--- src/rtl/if_stage_pc.sv ---
// if_stage_pc: instruction-fetch stage.
// Owns the PC and issues one fetch at a time over a valid/ready request/response pair.
// Each fetched instruction goes to decode as {pc, inst} through a one-entry output slot.
// A branch/jump redirect (bj_ena/new_pc) flushes the slot and any fetch still in flight.
// Optional feature macro: IF_MISALIGN_CHK_EN.
//   Defined:   new_pc is used as given. The extra output if_misalign latches on a misaligned
//              redirect target and halts fetch until reset.
//   Undefined: new_pc[1:0] is forced to zero and fetch never halts.
module if_stage_pc #(
  parameter int              XLEN     = 64,
  parameter logic [XLEN-1:0] PC_START = 64'h8000_0000
) (
  input  logic            clk,
  input  logic            rst,
  input  logic            bj_ena,
  input  logic [XLEN-1:0] new_pc,
  output logic            if_req_valid,
  input  logic            if_req_ready,
  output logic [XLEN-1:0] if_req_addr,
  input  logic            if_rsp_valid,
  output logic            if_rsp_ready,
  input  logic [31:0]     if_rsp_data,
  output logic            id_valid,
  input  logic            id_ready,
  output logic [XLEN-1:0] id_pc,
  output logic [31:0]     id_inst
`ifdef IF_MISALIGN_CHK_EN
  ,
  output logic            if_misalign
`endif
);

  localparam logic S_REQ  = 1'b0;
  localparam logic S_WAIT = 1'b1;

  logic            state_reg;
  logic [XLEN-1:0] pc_reg;
  logic [XLEN-1:0] req_pc_reg;
  logic            drop_reg;
  logic            id_valid_reg;
  logic [XLEN-1:0] id_pc_reg;
  logic [31:0]     id_inst_reg;

  logic            halt;
  logic [XLEN-1:0] redirect_pc;
  logic            req_hs;
  logic            rsp_hs;
  logic            rsp_keep;

`ifdef IF_MISALIGN_CHK_EN
  logic misalign_reg;

  // Sticky misaligned-redirect flag; it stops all further fetches until reset.
  always_ff @(posedge clk or negedge rst) begin
    if (!rst) begin
      misalign_reg <= 1'b0;
    end else if (bj_ena && (new_pc[1:0] != 2'b00)) begin
      misalign_reg <= 1'b1;
    end
  end

  assign halt        = misalign_reg;
  assign if_misalign = misalign_reg;
  assign redirect_pc = new_pc;
`else
  assign halt        = 1'b0;
  assign redirect_pc = new_pc & ~XLEN'(3);
`endif

  // The request is gated by reset so that nothing is issued while rst is asserted.
  // It is also suppressed during a redirect, because the current pc is on the wrong path.
  assign if_req_valid = rst && (state_reg == S_REQ) && !bj_ena && !halt;
  assign if_req_addr  = pc_reg;
  assign if_rsp_ready = (state_reg == S_WAIT) &&
                        (drop_reg || bj_ena || !id_valid_reg || id_ready);

  assign req_hs   = if_req_valid && if_req_ready;
  assign rsp_hs   = if_rsp_valid && if_rsp_ready;
  // Only a response that is neither stale nor being redirected reaches decode.
  assign rsp_keep = rsp_hs && !drop_reg && !bj_ena;

  // Fetch FSM and the address of the outstanding request.
  always_ff @(posedge clk or negedge rst) begin
    if (!rst) begin
      state_reg  <= S_REQ;
      req_pc_reg <= '0;
    end else begin
      case (state_reg)
        S_REQ: begin
          if (req_hs) begin
            state_reg  <= S_WAIT;
            req_pc_reg <= pc_reg;
          end
        end
        default: begin
          if (rsp_hs) begin
            state_reg <= S_REQ;
          end
        end
      endcase
    end
  end

  // Stale-response marker.
  // It is set by a redirect while a response is still owed. It is cleared when that response drains.
  always_ff @(posedge clk or negedge rst) begin
    if (!rst) begin
      drop_reg <= 1'b0;
    end else if (bj_ena && (state_reg == S_WAIT) && !rsp_hs) begin
      drop_reg <= 1'b1;
    end else if (rsp_hs) begin
      drop_reg <= 1'b0;
    end
  end

  // PC update.
  // A redirect wins. Otherwise the PC advances only when a kept response returns.
  always_ff @(posedge clk or negedge rst) begin
    if (!rst) begin
      pc_reg <= PC_START;
    end else if (bj_ena) begin
      pc_reg <= redirect_pc;
    end else if (rsp_kep_guard(rsp_keep)) begin
      pc_reg <= req_pc_reg + XLEN'(4);
    end
  end

  function automatic logic rsp_kep_guard(input logic k);
    return k;
  endfunction

  // Output slot.
  // A redirect flushes it. A kept response refills it. Decode drains it.
  always_ff @(posedge clk or negedge rst) begin
    if (!rst) begin
      id_valid_reg <= 1'b0;
      id_pc_reg    <= '0;
      id_inst_reg  <= '0;
    end else if (bj_ena) begin
      id_valid_reg <= 1'b0;
    end else if (rsp_keep) begin
      id_valid_reg <= 1'b1;
      id_pc_reg    <= req_pc_reg;
      id_inst_reg  <= if_rsp_data;
    end else if (id_ready) begin
      id_valid_reg <= 1'b0;
    end
  end

  assign id_valid = id_valid_reg;
  assign id_pc    = id_pc_reg;
  assign id_inst  = id_inst_reg;

endmodule

--- config.mk ---
export PLATFORM = asap7
export DESIGN_NAME = if_stage_pc
export DESIGN_NICKNAME = d
export VERILOG_FILES = /design/src/rtl/if_stage_pc.sv
export SDC_FILE = /design/constraint.sdc
export NUM_CORES = 1
export LEC_CHECK = 0
export ABC_AREA = 1
export BUFFER_PORTS_ARGS = -buffer_cell BUFx4_ASAP7_75t_R
export CORE_MARGIN = 0.5
export CORE_UTILIZATION = 62
export CORNER = TC
export CTS_CLUSTER_DIAMETER = 20
export DETAILED_ROUTE_END_ITERATION = 6
export HOLD_SLACK_MARGIN = 8.0
export PLACE_DENSITY = 0.85
export SETUP_SLACK_MARGIN = 30.0
export SLEW_MARGIN = 20
export SYNTH_ARGS = -nofsm -noshare
export SYNTH_HDL_FRONTEND = slang
export SYNTH_SLANG_ARGS = --single-unit
--- constraint.sdc ---
# times in ps, capacitances in fF
create_clock -name clk -period 572 [get_ports clk]
set_input_delay 28.6 -clock clk [delete_from_list [all_inputs] [get_ports clk]]
set_output_delay 28.6 -clock clk [all_outputs]
set_load 1 [all_outputs]
==> results of run 1 <==
==> critical path, delay by kind of cell (launching register included) <==
family / cells / cell delay, ps
buffers and inverters: 2 / 145
flip-flops: 1 / 70
AND/OR/NAND/NOR: 1 / 34
==> per-layer routing <==
layer / track usage [%] / part of all wire [%] / vias up
M7: 0 / 0.077 / -
M2: 39.71 / 28 / 8431
M4: 4.171 / 15 / 278
M5: 4.411 / 4.1 / 2
M1: - / - / 5736
M6: 0 / 0 / 2
M3: 41.57 / 53 / 1660
==> synth_stat cells, types with 2 or more instances <==
library cell / number / share of area, %
INVx1: 253 / 6.0
OR2x2: 2 / 0.095
AO21x1: 175 / 8.3
BUFx2: 50 / 2.0
NOR2x1: 226 / 11
AOI22x1: 6 / 0.47
OA21x2: 2 / 0.11
XOR2x2: 17 / 1.5
DFFASRHQNx1: 227 / 47
NAND2x1: 119 / 5.6
AND3x1: 67 / 3.2
NAND3x1: 8 / 0.69
NAND2x2: 3 / 0.24
NOR2x2: 3 / 0.24
OR3x1: 3 / 0.14
AOI21x1: 55 / 3.5
BUFx3: 9 / 0.43
AND2x2: 96 / 4.5
OAI21x1: 88 / 5.6
==> cells by family after synthesis <==
logic type      after synthesis  synth area share (%)
flops                       227                 46.58
xor+xnor                     17                 1.476
simple gates                528                 25.54
compound gates              326                 17.90
buf+inv                     314                 8.483
other cells                   1               0.02367
==> cell type report <==
type	instances	area, sq um	area share (%)
Clock buffer	44	6.386	2.510
Clock inverter	1	0.07290	0.02865
Inverter	254	11.15	4.383
Multi-Input combinational cell	871	82.99	32.61
Sequential cell	227	86.05	33.82
Tap cell	126	3.674	1.444
Tie cell	227	9.929	3.902
Timing Repair Buffer	612	54.21	21.30
==> power by group <==
part           internal (W)  switching [W]  total (W)  leakage [nW]
sequential         0.000667       0.000179   0.000847          38.0
combinational      0.000482       0.000421   0.000903           135
clock              0.000206       0.000171   0.000377          8.42
total               0.00136       0.000772    0.00213           182
==> per-stage QoR <==
step / std cells / instance area, sq um / total power (W) / utilization, % / worst slack (ps)
2_1_floorplan: 1639 / 194.6 / 0.001345 / - / 273.2
3_3_place_gp: 1977 / 221.7 / 0.001620 / 75.90 / 232.2
3_5_place_dp: 1977 / 221.7 / 0.001634 / 75.90 / 225.6
4_1_cts: 2355 / 252.4 / 0.002075 / 86.42 / 193.8
5_1_grt: 2362 / 254.5 / 0.002181 / 87.12 / 182.7
6_report: 2362 / 254.5 / 0.002128 / 87.12 / 191.0
==> path summary, 6_finish.rpt <==
kind | from | endpoint | slack [ps]
max in group asynchronous | rst | if_req_addr[21]$_DFFE_PN0P_ | 417
min | if_req_ready | req_pc_reg[7]$_DFFE_PN0P_ | 12
max | state_reg$_DFF_PN0_ | if_req_valid | 191
max reg2reg | id_valid$_DFFE_PN0P_ | id_inst[0]$_DFFE_PN0P_ | 211
min reg2reg | req_pc_reg[0]$_DFFE_PN0P_ | req_pc_reg[0]$_DFFE_PN0P_ | 72
min in group asynchronous | rst | id_inst[30]$_DFFE_PN0P_ | 19
==> repair_timing <==
action	CTS	global route
hold endpoints to repair	151	8
resized for setup	0	0
setup endpoints to repair	0	0
hold buffers	333	2
==> summary by stage, run 1 <==
Power
Across the VDD grid, the largest voltage drop is 4.746 mV. Summed over all cells, the static leakage comes to 181.9 nW. For this design the ratio of total power to cell area is 8361 nW/um^2.

Die
The number of placement rows is 63. From bottom edge to top edge, the die measures approximately 18 microns. The initial utilization of the core area, before any placement, comes to roughly 63%. The horizontal die dimension is 18.26 microns.

The core region is between 200 and 300 sq um. The I/O pin count is 265. The full die area is around 330 sq um.

STA
The top achievable clock speed is about 2600 MHz. The final cycle utilization of the critical path is 66.60%. The final period demand of the worst path is 381.0 ps. The tightest hold margin is 12.46 ps. The final setup TNS is 0 ps. Setup repair after global routing left no endpoint under its margin. The worst pin sits at a relative slew slack of about a third. The final max-slew violation count is 0. The worst clock skew is 7.238 ps. At the pin with the least slew margin, the transition time is 218.6 ps. The number of endpoints with negative hold slack in the final report is 0.

Setup violations remaining at the end of the flow were counted as 0.

Drt
The post-detailed-route via-to-cell ratio is 6.820. The M4 wirelength from detailed routing is 767 microns. The routed design has between 5000 and 6000 microns of wire. In the routed design, unresolved DRC markers number 0.

The first routing iteration left 439 violations. The M2 wire length is approximately 1400 microns. The count of nets left with antenna violations once routing finished came out at 0. For this block, the via count after detailed routing is roughly 16000. The detailed-router iteration count before antenna repair is 4. Summed over all nets, wire length on M3 after detailed routing comes to 2784 microns. The average wire per standard cell is 2.205 microns.

Clock tree
TritonCTS created 27 clock buffers. Clock tree synthesis found a total of 227 sinks. The longest clock path from root to sink contains 3 buffers. Once the clock tree was built, the setup fixing pass inserted 0 buffers. The TritonCTS clock tree is done. The clock root buffer is BUFx4.

The worst-skew pair later-pin latency is 102 ps. Clock-pin slew was measured on the worst setup and hold paths at 16 ps. In this run the number of H-tree levels came out at 1.

Logic synthesis
For this run, the number of Yosys warnings is 1. The most frequently used flop master after synthesis is DFFASRHQNx1. In the synthesized netlist, the number of instances is 1413. The share of the Yosys chip area taken by registers is 46.58%. The post-synthesis sequential element count is 227. The post-synth design cell area is around 180 sq um.

The post-synthesis async set-or-reset flop share is 100.0%. The number of different library cells used by synthesis comes to 23. After synthesis, the mean cell area works out to 0.1308 sq um.

Hold path
The worst hold path was traced through 3 stages. The worst min-delay path category is in -> reg.

Placed design
The number of input and output port buffers inserted is 262. Summed over all nets, the half-perimeter wirelength after detailed placement is 2998 microns. The congestion estimate from routability-driven global placement came to between 0.6 and 0.7.

Final layout
The commonest non-fill, non-tap cell in the layout is BUFx2. In the layout the commonest cells are BUFx2 (346), BUFx4 (264), INVx1 (251), DFFASRHQNx1 (227), TIEHIx1 (227). The number of filler instances in the final layout is 1131.

The number of antenna diodes in the final layout is 0. The share of final-layout standard cells stronger than drive strength 1 is 35.02%. In the final design database the tool counted 2322 nets.

The area growth from synthesis to layout is 37.73%.

Global route
Global routing used 18.46% of the available tracks. After global routing the overflow that remains totals 0. The number of global-route vias before repair came to 15330.

The global-route wire length before repair is 7932 microns. The largest net degree at the start of global routing is 138.

Setup path
The length in cells of the worst reg-to-reg path is 9. The critical path in this run is classified as reg -> out. The largest single stage delay on the critical path is 86 ps.

The standard cell with the maximum stage delay on the critical path is BUFx3. STA classifies the critical path startpoint as a register. Walking the worst path, the cells encountered are AND3x1 > BUFx3 > BUFx4. The highest fanout seen on the critical path is 64.

STA puts the critical path data required time at 543 ps. The worst setup path is captured at a primary output. At the worst endpoint, the arrival time is 352 ps.

Job
Max-cap violations in this run came to 0.

Status
The run finished with clean final reports.
No activity file was read; power rests on OpenSTA's default activity.
==> run 2, diff against run 1 <==
--- a/config.mk
+++ b/config.mk
@@ -8,12 +8,12 @@
 export ABC_AREA = 1
 export BUFFER_PORTS_ARGS = -buffer_cell BUFx4_ASAP7_75t_R
 export CORE_MARGIN = 0.5
-export CORE_UTILIZATION = 62
+export CORE_UTILIZATION = 57
 export CORNER = TC
 export CTS_CLUSTER_DIAMETER = 20
 export DETAILED_ROUTE_END_ITERATION = 6
 export HOLD_SLACK_MARGIN = 8.0
-export PLACE_DENSITY = 0.85
+export PLACE_DENSITY = 0.79
 export SETUP_SLACK_MARGIN = 30.0
 export SLEW_MARGIN = 20
 export SYNTH_ARGS = -nofsm -noshare
==> constraint.sdc (replaced) <==
# times in ps, capacitances in fF
create_clock -name clk -period 378 [get_ports clk]
set_input_delay 18.9 -clock clk [delete_from_list [all_inputs] [get_ports clk]]
set_output_delay 18.9 -clock clk [all_outputs]
set_load 1 [all_outputs]
==> summary by stage, run 2 (same netlist as run 1, synthesis figures left out) <==
Clock tree
The number of buffers on the longest clock path came to 3 (unchanged). The number of buffers inserted by post-CTS setup repair came to 0 (unchanged). The TritonCTS clock tree was done (unchanged). The clock transition at the registers of the reported paths is 16 ps (about the same).

The worst-skew pair later-pin latency was 102 ps (about the same). The number of buffers created by CTS is 27 (unchanged). The maximum level of the CTS H-tree was 1 (unchanged). The CTS sink count is 227 (unchanged). The clock root buffer is BUFx4 (unchanged).

Global route
The largest net degree at the start of global routing is 121 (was 138). The all-layer global routing usage was 16.09% (was 18.46%). The global-route wire length before repair is 7550 microns (was 7932 microns).

The number of global-route vias before repair is 14960 (was 15330). The global route total overflow is 0 (unchanged).

Placed design
The placer congestion estimate is 0.6100 (was 0.6213). The standard cell area after detailed placement is 222.7 sq um (was 221.7 sq um). The post-placement cell count is 1989 (was 1977). The number of input and output port buffers inserted is 262 (unchanged). The detailed-placement wirelength estimate came to 3055 microns (was 2998 microns).

Setup path
The required time at the worst-slack endpoint was 469 ps (was 543 ps). The critical path startpoint category is a register (unchanged). The launch point of the worst path is drop_reg$_DFFE_PN0P_ (was state_reg$_DFF_PN0_). The category of the critical setup timing path is reg -> reg (was reg -> out). The cell that appears most often on the critical path is NAND2x2. The kind of capture point of the worst setup path is a register (was primary output). The standard cell with the maximum stage delay on the critical path is DFFASRHQNx1 (was BUFx3). The reg-to-reg critical path startpoint is drop_reg$_DFFE_PN0P_ (was id_valid$_DFFE_PN0P_). The kind of cell adding the most delay to the critical path is simple AND/OR/NAND/NOR gates (was buffers and inverters). The highest fanout seen on the critical path is 54 (was 64). The length in cells of the worst reg-to-reg path is 8 (was 9).

The sum of buffers and inverters on the critical path came to 2 (unchanged). Cell-by-cell trace of the critical path: NAND2x2 > OA21x2 > NAND2x2 > NOR2x2 > BUFx6f > NOR2x1 > AO21x1 > BUFx2 (was AND3x1 > BUFx3 > BUFx4). The delay of the slowest cell on the worst path was 74 ps (was 86 ps). The data arrival time of the critical path is 436 ps (was 352 ps). The slack of the worst reg-to-reg path came to 33 ps (was 211 ps).

The endpoint of the worst-slack reg-to-reg timing path is id_inst[10]$_DFFE_PN0P_ (was id_inst[0]$_DFFE_PN0P_).

STA
The final setup TNS came to 0 ps (unchanged). The final cycle utilization of the critical path is 91.34%. The final max-slew violation count is 0 (unchanged).

The worst clock skew is 8.840 ps (was 7.238 ps). Setup repair after global routing missed its margin: false (unchanged). The number of endpoints failing setup at the final stage came to 0 (unchanged). The number of endpoints with negative hold slack in the final report is 0 (unchanged). Based on the critical path, the design can be clocked at up to 2896 MHz. The pin slew with the least headroom to its limit was 232.9 ps (was 218.6 ps). For the finished layout, the period the worst path requires is about 350 ps. The worst slew margin relative to its limit was 27.21% (was 31.69%).

Final layout
The post-route non-filler standard cell count was 2415 (was 2362). The net total in the final layout was 2365 (was 2322). The total inserted antenna cells is 0 (unchanged). The final instance area is 257.4 sq um (was 254.5 sq um). Highest-count cells in the layout ignoring fill and taps: BUFx2 (387), BUFx4 (264), INVx1 (251), DFFASRHQNx1 (227), TIEHIx1 (227) (was BUFx2 (346), BUFx4 (264), INVx1 (251), DFFASRHQNx1 (227), TIEHIx1 (227)). The area growth from synthesis to final layout was 39.31% (was 37.73%). The commonest non-fill, non-tap cell in the layout is BUFx2 (unchanged). The share of final-layout standard cells stronger than drive strength 1 came to 36.36% (was 35.02%).

Power
The maximum vdd ir drop is 4.514 mV (was 4.746 mV). The total leakage power came to 183.4 nW (was 181.9 nW). The power per cell area is 12540 nW/um^2 (was 8361 nW/um^2).

Die
The starting utilization of the core area came to 57.83% (was 63.25%). The I/O pin count is 265 (unchanged). The full die area was 361.1 sq um (was 333.5 sq um).

The floorplan core area is 319.5 sq um (was 292.1 sq um). The number of placement rows is 66 (was 63). The floorplan die height is 19.00 microns (was 18.26 microns). The horizontal die dimension is 19.00 microns (was 18.26 microns).

Drt
The M3 layer wire length in the routed design was 2517 microns (was 2784 microns). The M2 wire length is 1544 microns (was 1437 microns). The detailed-router iteration count before antenna repair came to 4 (unchanged). The M4 wirelength from detailed routing is 563 microns (was 767 microns). The residual antenna-violating net count after detailed routing is 0 (unchanged). The number of vias in the routed layout is 15780 (was 16110). The routed wire length was 4809 microns (was 5209 microns). The post-detailed-route via-to-cell ratio is 6.533 (was 6.820).

The DRC marker count from the first detailed-route iteration is 319 (was 439). The average wire per standard cell came to 1.991 microns (was 2.205 microns). The remaining design rule violation count is 0 (unchanged).

Hold path
The number of cells traversed by the worst hold path is 7 (was 3). The worst min-delay path category is in -> reg (unchanged). The startpoint of the most critical hold path is new_pc[38] (was if_req_ready). The endpoint with the worst hold slack is if_req_addr[38]$_DFFE_PN0P_ (was req_pc_reg[7]$_DFFE_PN0P_).

Status
Run status: complete, no violations (unchanged).

Job
The reported max-cap violation count is 0 (unchanged).
run 2: cell count changes in the layout (fill, tap and decap cells not counted), sizes merged:
cell  before  now
BUF      656  702
INV      255  256
run 2: cell type report:
cell class	instances	area [sq um]
flip-flops and latches	227	86.05
multi-input cells	871	82.99
fillers	1459	62.10
repair buffers	655	56.22
inverters	254	11.17
tie cells	227	9.929
clock buffers	47	6.984
well taps	132	3.849
clock inverters	2	0.1895
run 2: per-layer routing:
layer	part of all wire, %	up-vias	GRT usage, %
M7	0	-	0
M5	3.8	0	3.448
M3	52	1336	35.21
M1	-	5826	-
M4	12	221	2.774
M6	0	0	0
M2	32	8393	37.11
run 2: through the flow:
| step | setup slack [ps] | hold WS (ps) | utilization [%] | total power (W) |
|---|---|---|---|---|
| 5_1_grt | 30.07 | 8.216 | 80.56 | 0.003324 |
| 3_3_place_gp | 47.03 | 20.29 | 69.70 | 0.002460 |
| 3_5_place_dp | 41.59 | 19.95 | 69.70 | 0.002473 |
| 4_1_cts | 30.31 | 8.030 | 80.26 | 0.003190 |
| 6_report | 32.75 | 11.36 | 80.56 | 0.003227 |
| 2_1_floorplan | 79.20 | -7.768 | - | 0.002035 |
run 2: worst max-delay path by stage:
| stage | end | cells after the start |
|---|---|---|
| finish | id_inst[10]$_DFFE_PN0P_ | 8 |
| global route | id_inst[10]$_DFFE_PN0P_ | 8 |
| CTS | if_req_valid | 3 |
| detailed placement | if_req_addr[37]$_DFFE_PN0P_ | 8 |
| global placement | if_req_addr[45]$_DFFE_PN0P_ | 7 |
| floorplan | if_req_addr[37]$_DFFE_PN0P_ | 8 |
run 2: tightest hold or removal path, cell delays in order:
cell,delay (ps)
BUFx2,15
BUFx4,24
BUFx2,17
AND2x2,17
BUFx2,18
AOI21x1,8
OAI21x1,7
run 2: where the power goes:
group | leakage [nW] | total [W] | internal, W | switching [W]
registers | 38.0 | 0.00127 | 0.00101 | 0.000263
clock network | 9.39 | 0.000599 | 0.000344 | 0.000255
logic | 136 | 0.00135 | 0.000734 | 0.000620
run 2: what timing repair did:
item,4_1_cts,5_1_grt
hold buffers,364,13
endpoints found under the setup margin,1,2
hold endpoints to repair,347,15
gates resized for setup,2,2
gates cloned,0,0
==> run 3, diff against run 2 <==
--- a/config.mk
+++ b/config.mk
@@ -7,7 +7,7 @@
 export LEC_CHECK = 0
 export ABC_AREA = 1
 export BUFFER_PORTS_ARGS = -buffer_cell BUFx4_ASAP7_75t_R
-export CORE_MARGIN = 0.5
+export CORE_MARGIN = 1
 export CORE_UTILIZATION = 57
 export CORNER = TC
 export CTS_CLUSTER_DIAMETER = 20
==> constraint.sdc (replaced) <==
# times in ps, capacitances in fF
create_clock -name clk -period 380 [get_ports clk]
set_input_delay 19 -clock clk [delete_from_list [all_inputs] [get_ports clk]]
set_output_delay 19 -clock clk [all_outputs]
set_load 1 [all_outputs]
==> summary by stage, run 3 (same netlist as run 1, synthesis figures left out) <==
Status
Run status: complete, no violations (unchanged).

Final layout
The commonest non-fill, non-tap cell in the layout is BUFx2 (unchanged). The share of final-layout standard cells stronger than drive strength 1 is 36.64% (was 36.36%). The total inserted antenna cells is 0 (unchanged). The post-route non-filler standard cell count is 2422 (was 2415).

The final core area utilization is 80.96% (was 80.56%). The net total in the final layout came to 2370 (was 2365). Highest-count cells in the layout ignoring fill and taps: BUFx2 (390), BUFx4 (264), INVx1 (250), DFFASRHQNx1 (227), TIEHIx1 (227) (was BUFx2 (387), BUFx4 (264), INVx1 (251), DFFASRHQNx1 (227), TIEHIx1 (227)). The area growth from synthesis to final layout is 40.00% (was 39.31%).

Global route
The number of global-route vias before repair is 15000 (was 14960). The global-route wire length before repair is 7702 microns (was 7550 microns). The all-layer global routing usage came to 14.79% (was 16.09%). The largest net degree at the start of global routing is 115 (was 121). The global route total overflow is 0 (unchanged).

Drt
The post-detailed-route via-to-cell ratio is 6.507 (was 6.533). The routed wire length is 4928 microns (was 4809 microns). The average wire per standard cell was 2.035 microns (was 1.991 microns). The residual antenna-violating net count after detailed routing is 0 (unchanged).

The number of vias in the routed layout came to 15760 (was 15780). The remaining design rule violation count is 0 (unchanged). The detailed-router iteration count before antenna repair was 4 (unchanged). The DRC marker count from the first detailed-route iteration is 381 (was 319).

STA
The final cycle utilization of the critical path came to 93.44% (was 91.34%). The final setup TNS is 0 ps (unchanged). The final period demand of the worst path is 355.1 ps (was 345.3 ps).

The worst-case setup margin in the final layout came to 24.92 ps (was 32.75 ps). The tightest hold margin is 11.59 ps (was 11.36 ps). The number of endpoints with negative hold slack in the final report came to 0 (unchanged). Setup repair after global routing missed its margin: true (was false). The worst clock skew is 8.961 ps (was 8.840 ps). The worst slew margin relative to its limit came to 15.16% (was 27.21%). The pin slew with the least headroom to its limit was 271.5 ps (was 232.9 ps). The final max-slew violation count was 0 (unchanged).

The top achievable clock speed came to 2816 MHz (was 2896 MHz). The number of endpoints failing setup at the final stage is 0 (unchanged).

Clock tree
The number of buffers created by CTS is 28 (was 27). The maximum level of the CTS H-tree is 1 (unchanged). The worst-skew pair later-pin latency came to 103 ps (was 102 ps). The number of buffers inserted by post-CTS setup repair was 0 (unchanged).

The CTS sink count is 227 (unchanged). The TritonCTS clock tree is done (unchanged). The clock transition at the registers of the reported paths is 16 ps (about the same). The clock root buffer was BUFx4 (unchanged). The number of buffers on the longest clock path is 3 (unchanged).

Setup path
The required time at the worst-slack endpoint came to 476 ps (was 469 ps). The launch point of the worst path is drop_reg$_DFFE_PN0P_ (unchanged). The data arrival time of the critical path is 451 ps (was 436 ps). The kind of capture point of the worst setup path is a register (unchanged). The capturing instance or port of the critical path is id_inst[14]$_DFFE_PN0P_ (was id_inst[10]$_DFFE_PN0P_). The endpoint of the worst-slack reg-to-reg timing path is id_inst[14]$_DFFE_PN0P_ (was id_inst[10]$_DFFE_PN0P_). The critical path startpoint category is a register (unchanged). The highest fanout seen on the critical path came to 65 (was 54). The length in cells of the worst reg-to-reg path is 8 (unchanged). The reg-to-reg critical path startpoint is drop_reg$_DFFE_PN0P_ (unchanged). The category of the critical setup timing path is reg -> reg (unchanged). The slack of the worst reg-to-reg path is 25 ps (was 33 ps).

Power
The power per cell area is 12680 nW/um^2 (was 12540 nW/um^2). The maximum vdd ir drop was 4.777 mV (was 4.514 mV). The total leakage power is 185.0 nW (was 183.4 nW).

Placed design
The placer congestion estimate came to 0.6110 (was 0.6100). The detailed-placement wirelength estimate is 3194 microns (was 3055 microns). The post-placement cell count is 1987 (was 1989). The post-placement setup slack is 45.79 ps (was 41.59 ps). The number of input and output port buffers inserted is 262 (unchanged).

Die
The full die area was 400.1 sq um (was 361.1 sq um). The I/O pin count came to 265 (unchanged). The starting utilization of the core area is 57.83% (unchanged). The horizontal die dimension is 20.00 microns (was 19.00 microns). The number of placement rows came to 66 (unchanged). The floorplan core area is 319.5 sq um (unchanged).

The floorplan die height was 20.00 microns (was 19.00 microns).

Hold path
The worst min-delay path category is in -> reg (unchanged).

Job
The reported max-cap violation count came to 0 (unchanged).
[run 3: metal layers]
layer | GRT usage, % | wire, microns | up-vias
M7 | 0 | 0 | -
M4 | 3.050 | 595 | 248
M5 | 4.511 | 258 | 0
M3 | 32.56 | 2560 | 1260
M6 | 0 | 0 | 0
M2 | 31.91 | 1513 | 8415
M1 | - | - | 5838
[run 3: stage by stage]
stage	area, sq um	total power (W)
after floorplan	194.6	0.002025
after global placement	222.4	0.002450
after detailed placement	222.4	0.002464
after CTS	258.1	0.003251
after global routing	258.7	0.003379
final	258.7	0.003279
[run 3: final cells by class]
class                      count  area (sq um)
clock buffer                  49         7.961
clock inverter                 3        0.2333
tap                          132         3.849
timing repair buffer         659         56.42
tie                          227         9.929
sequential                   227         86.05
inverter                     254         11.17
fill                        1438         60.81
multi-input combinational    871         83.05
[run 3: worst min-delay path by stage]
stage,cells after the start,endpoint,from
final,7,if_req_addr[34]$_DFFE_PN0P_,new_pc[34]
after detailed placement,1,id_pc[20]$_DFFE_PN0P_,rst
after floorplan,0,if_req_addr[31]$_DFFE_PN1P_,rst
after CTS,7,if_req_addr[15]$_DFFE_PN0P_,new_pc[15]
after global placement,1,id_pc[27]$_DFFE_PN0P_,rst
after global routing,7,if_req_addr[35]$_DFFE_PN0P_,new_pc[35]
[run 3: critical path, cell delays in order, from the launching register on]
cell,delay (ps)
DFFASRHQNx1,74
NAND2x2,26
OA21x2,31
NAND2x2,13
NOR2x2,23
BUFx6f,38
NOR2x1,35
AO21x1,29
BUFx2,20
[run 3: report_power, final]
part	internal [W]	switching [W]	total (W)	leakage, nW
Clock	0.000400	0.000263	0.000663	11.0
Combinational	0.000734	0.000621	0.00135	136
Sequential	0.00100	0.000257	0.00126	38.0
Total	0.00214	0.00114	0.00328	185
[run 3: timing repair]
item                                   4_1_cts  5_1_grt
hold buffers                               376        7
setup endpoints to repair                    1        8
endpoints found under the hold margin      347        7
gates resized for setup                      2        3
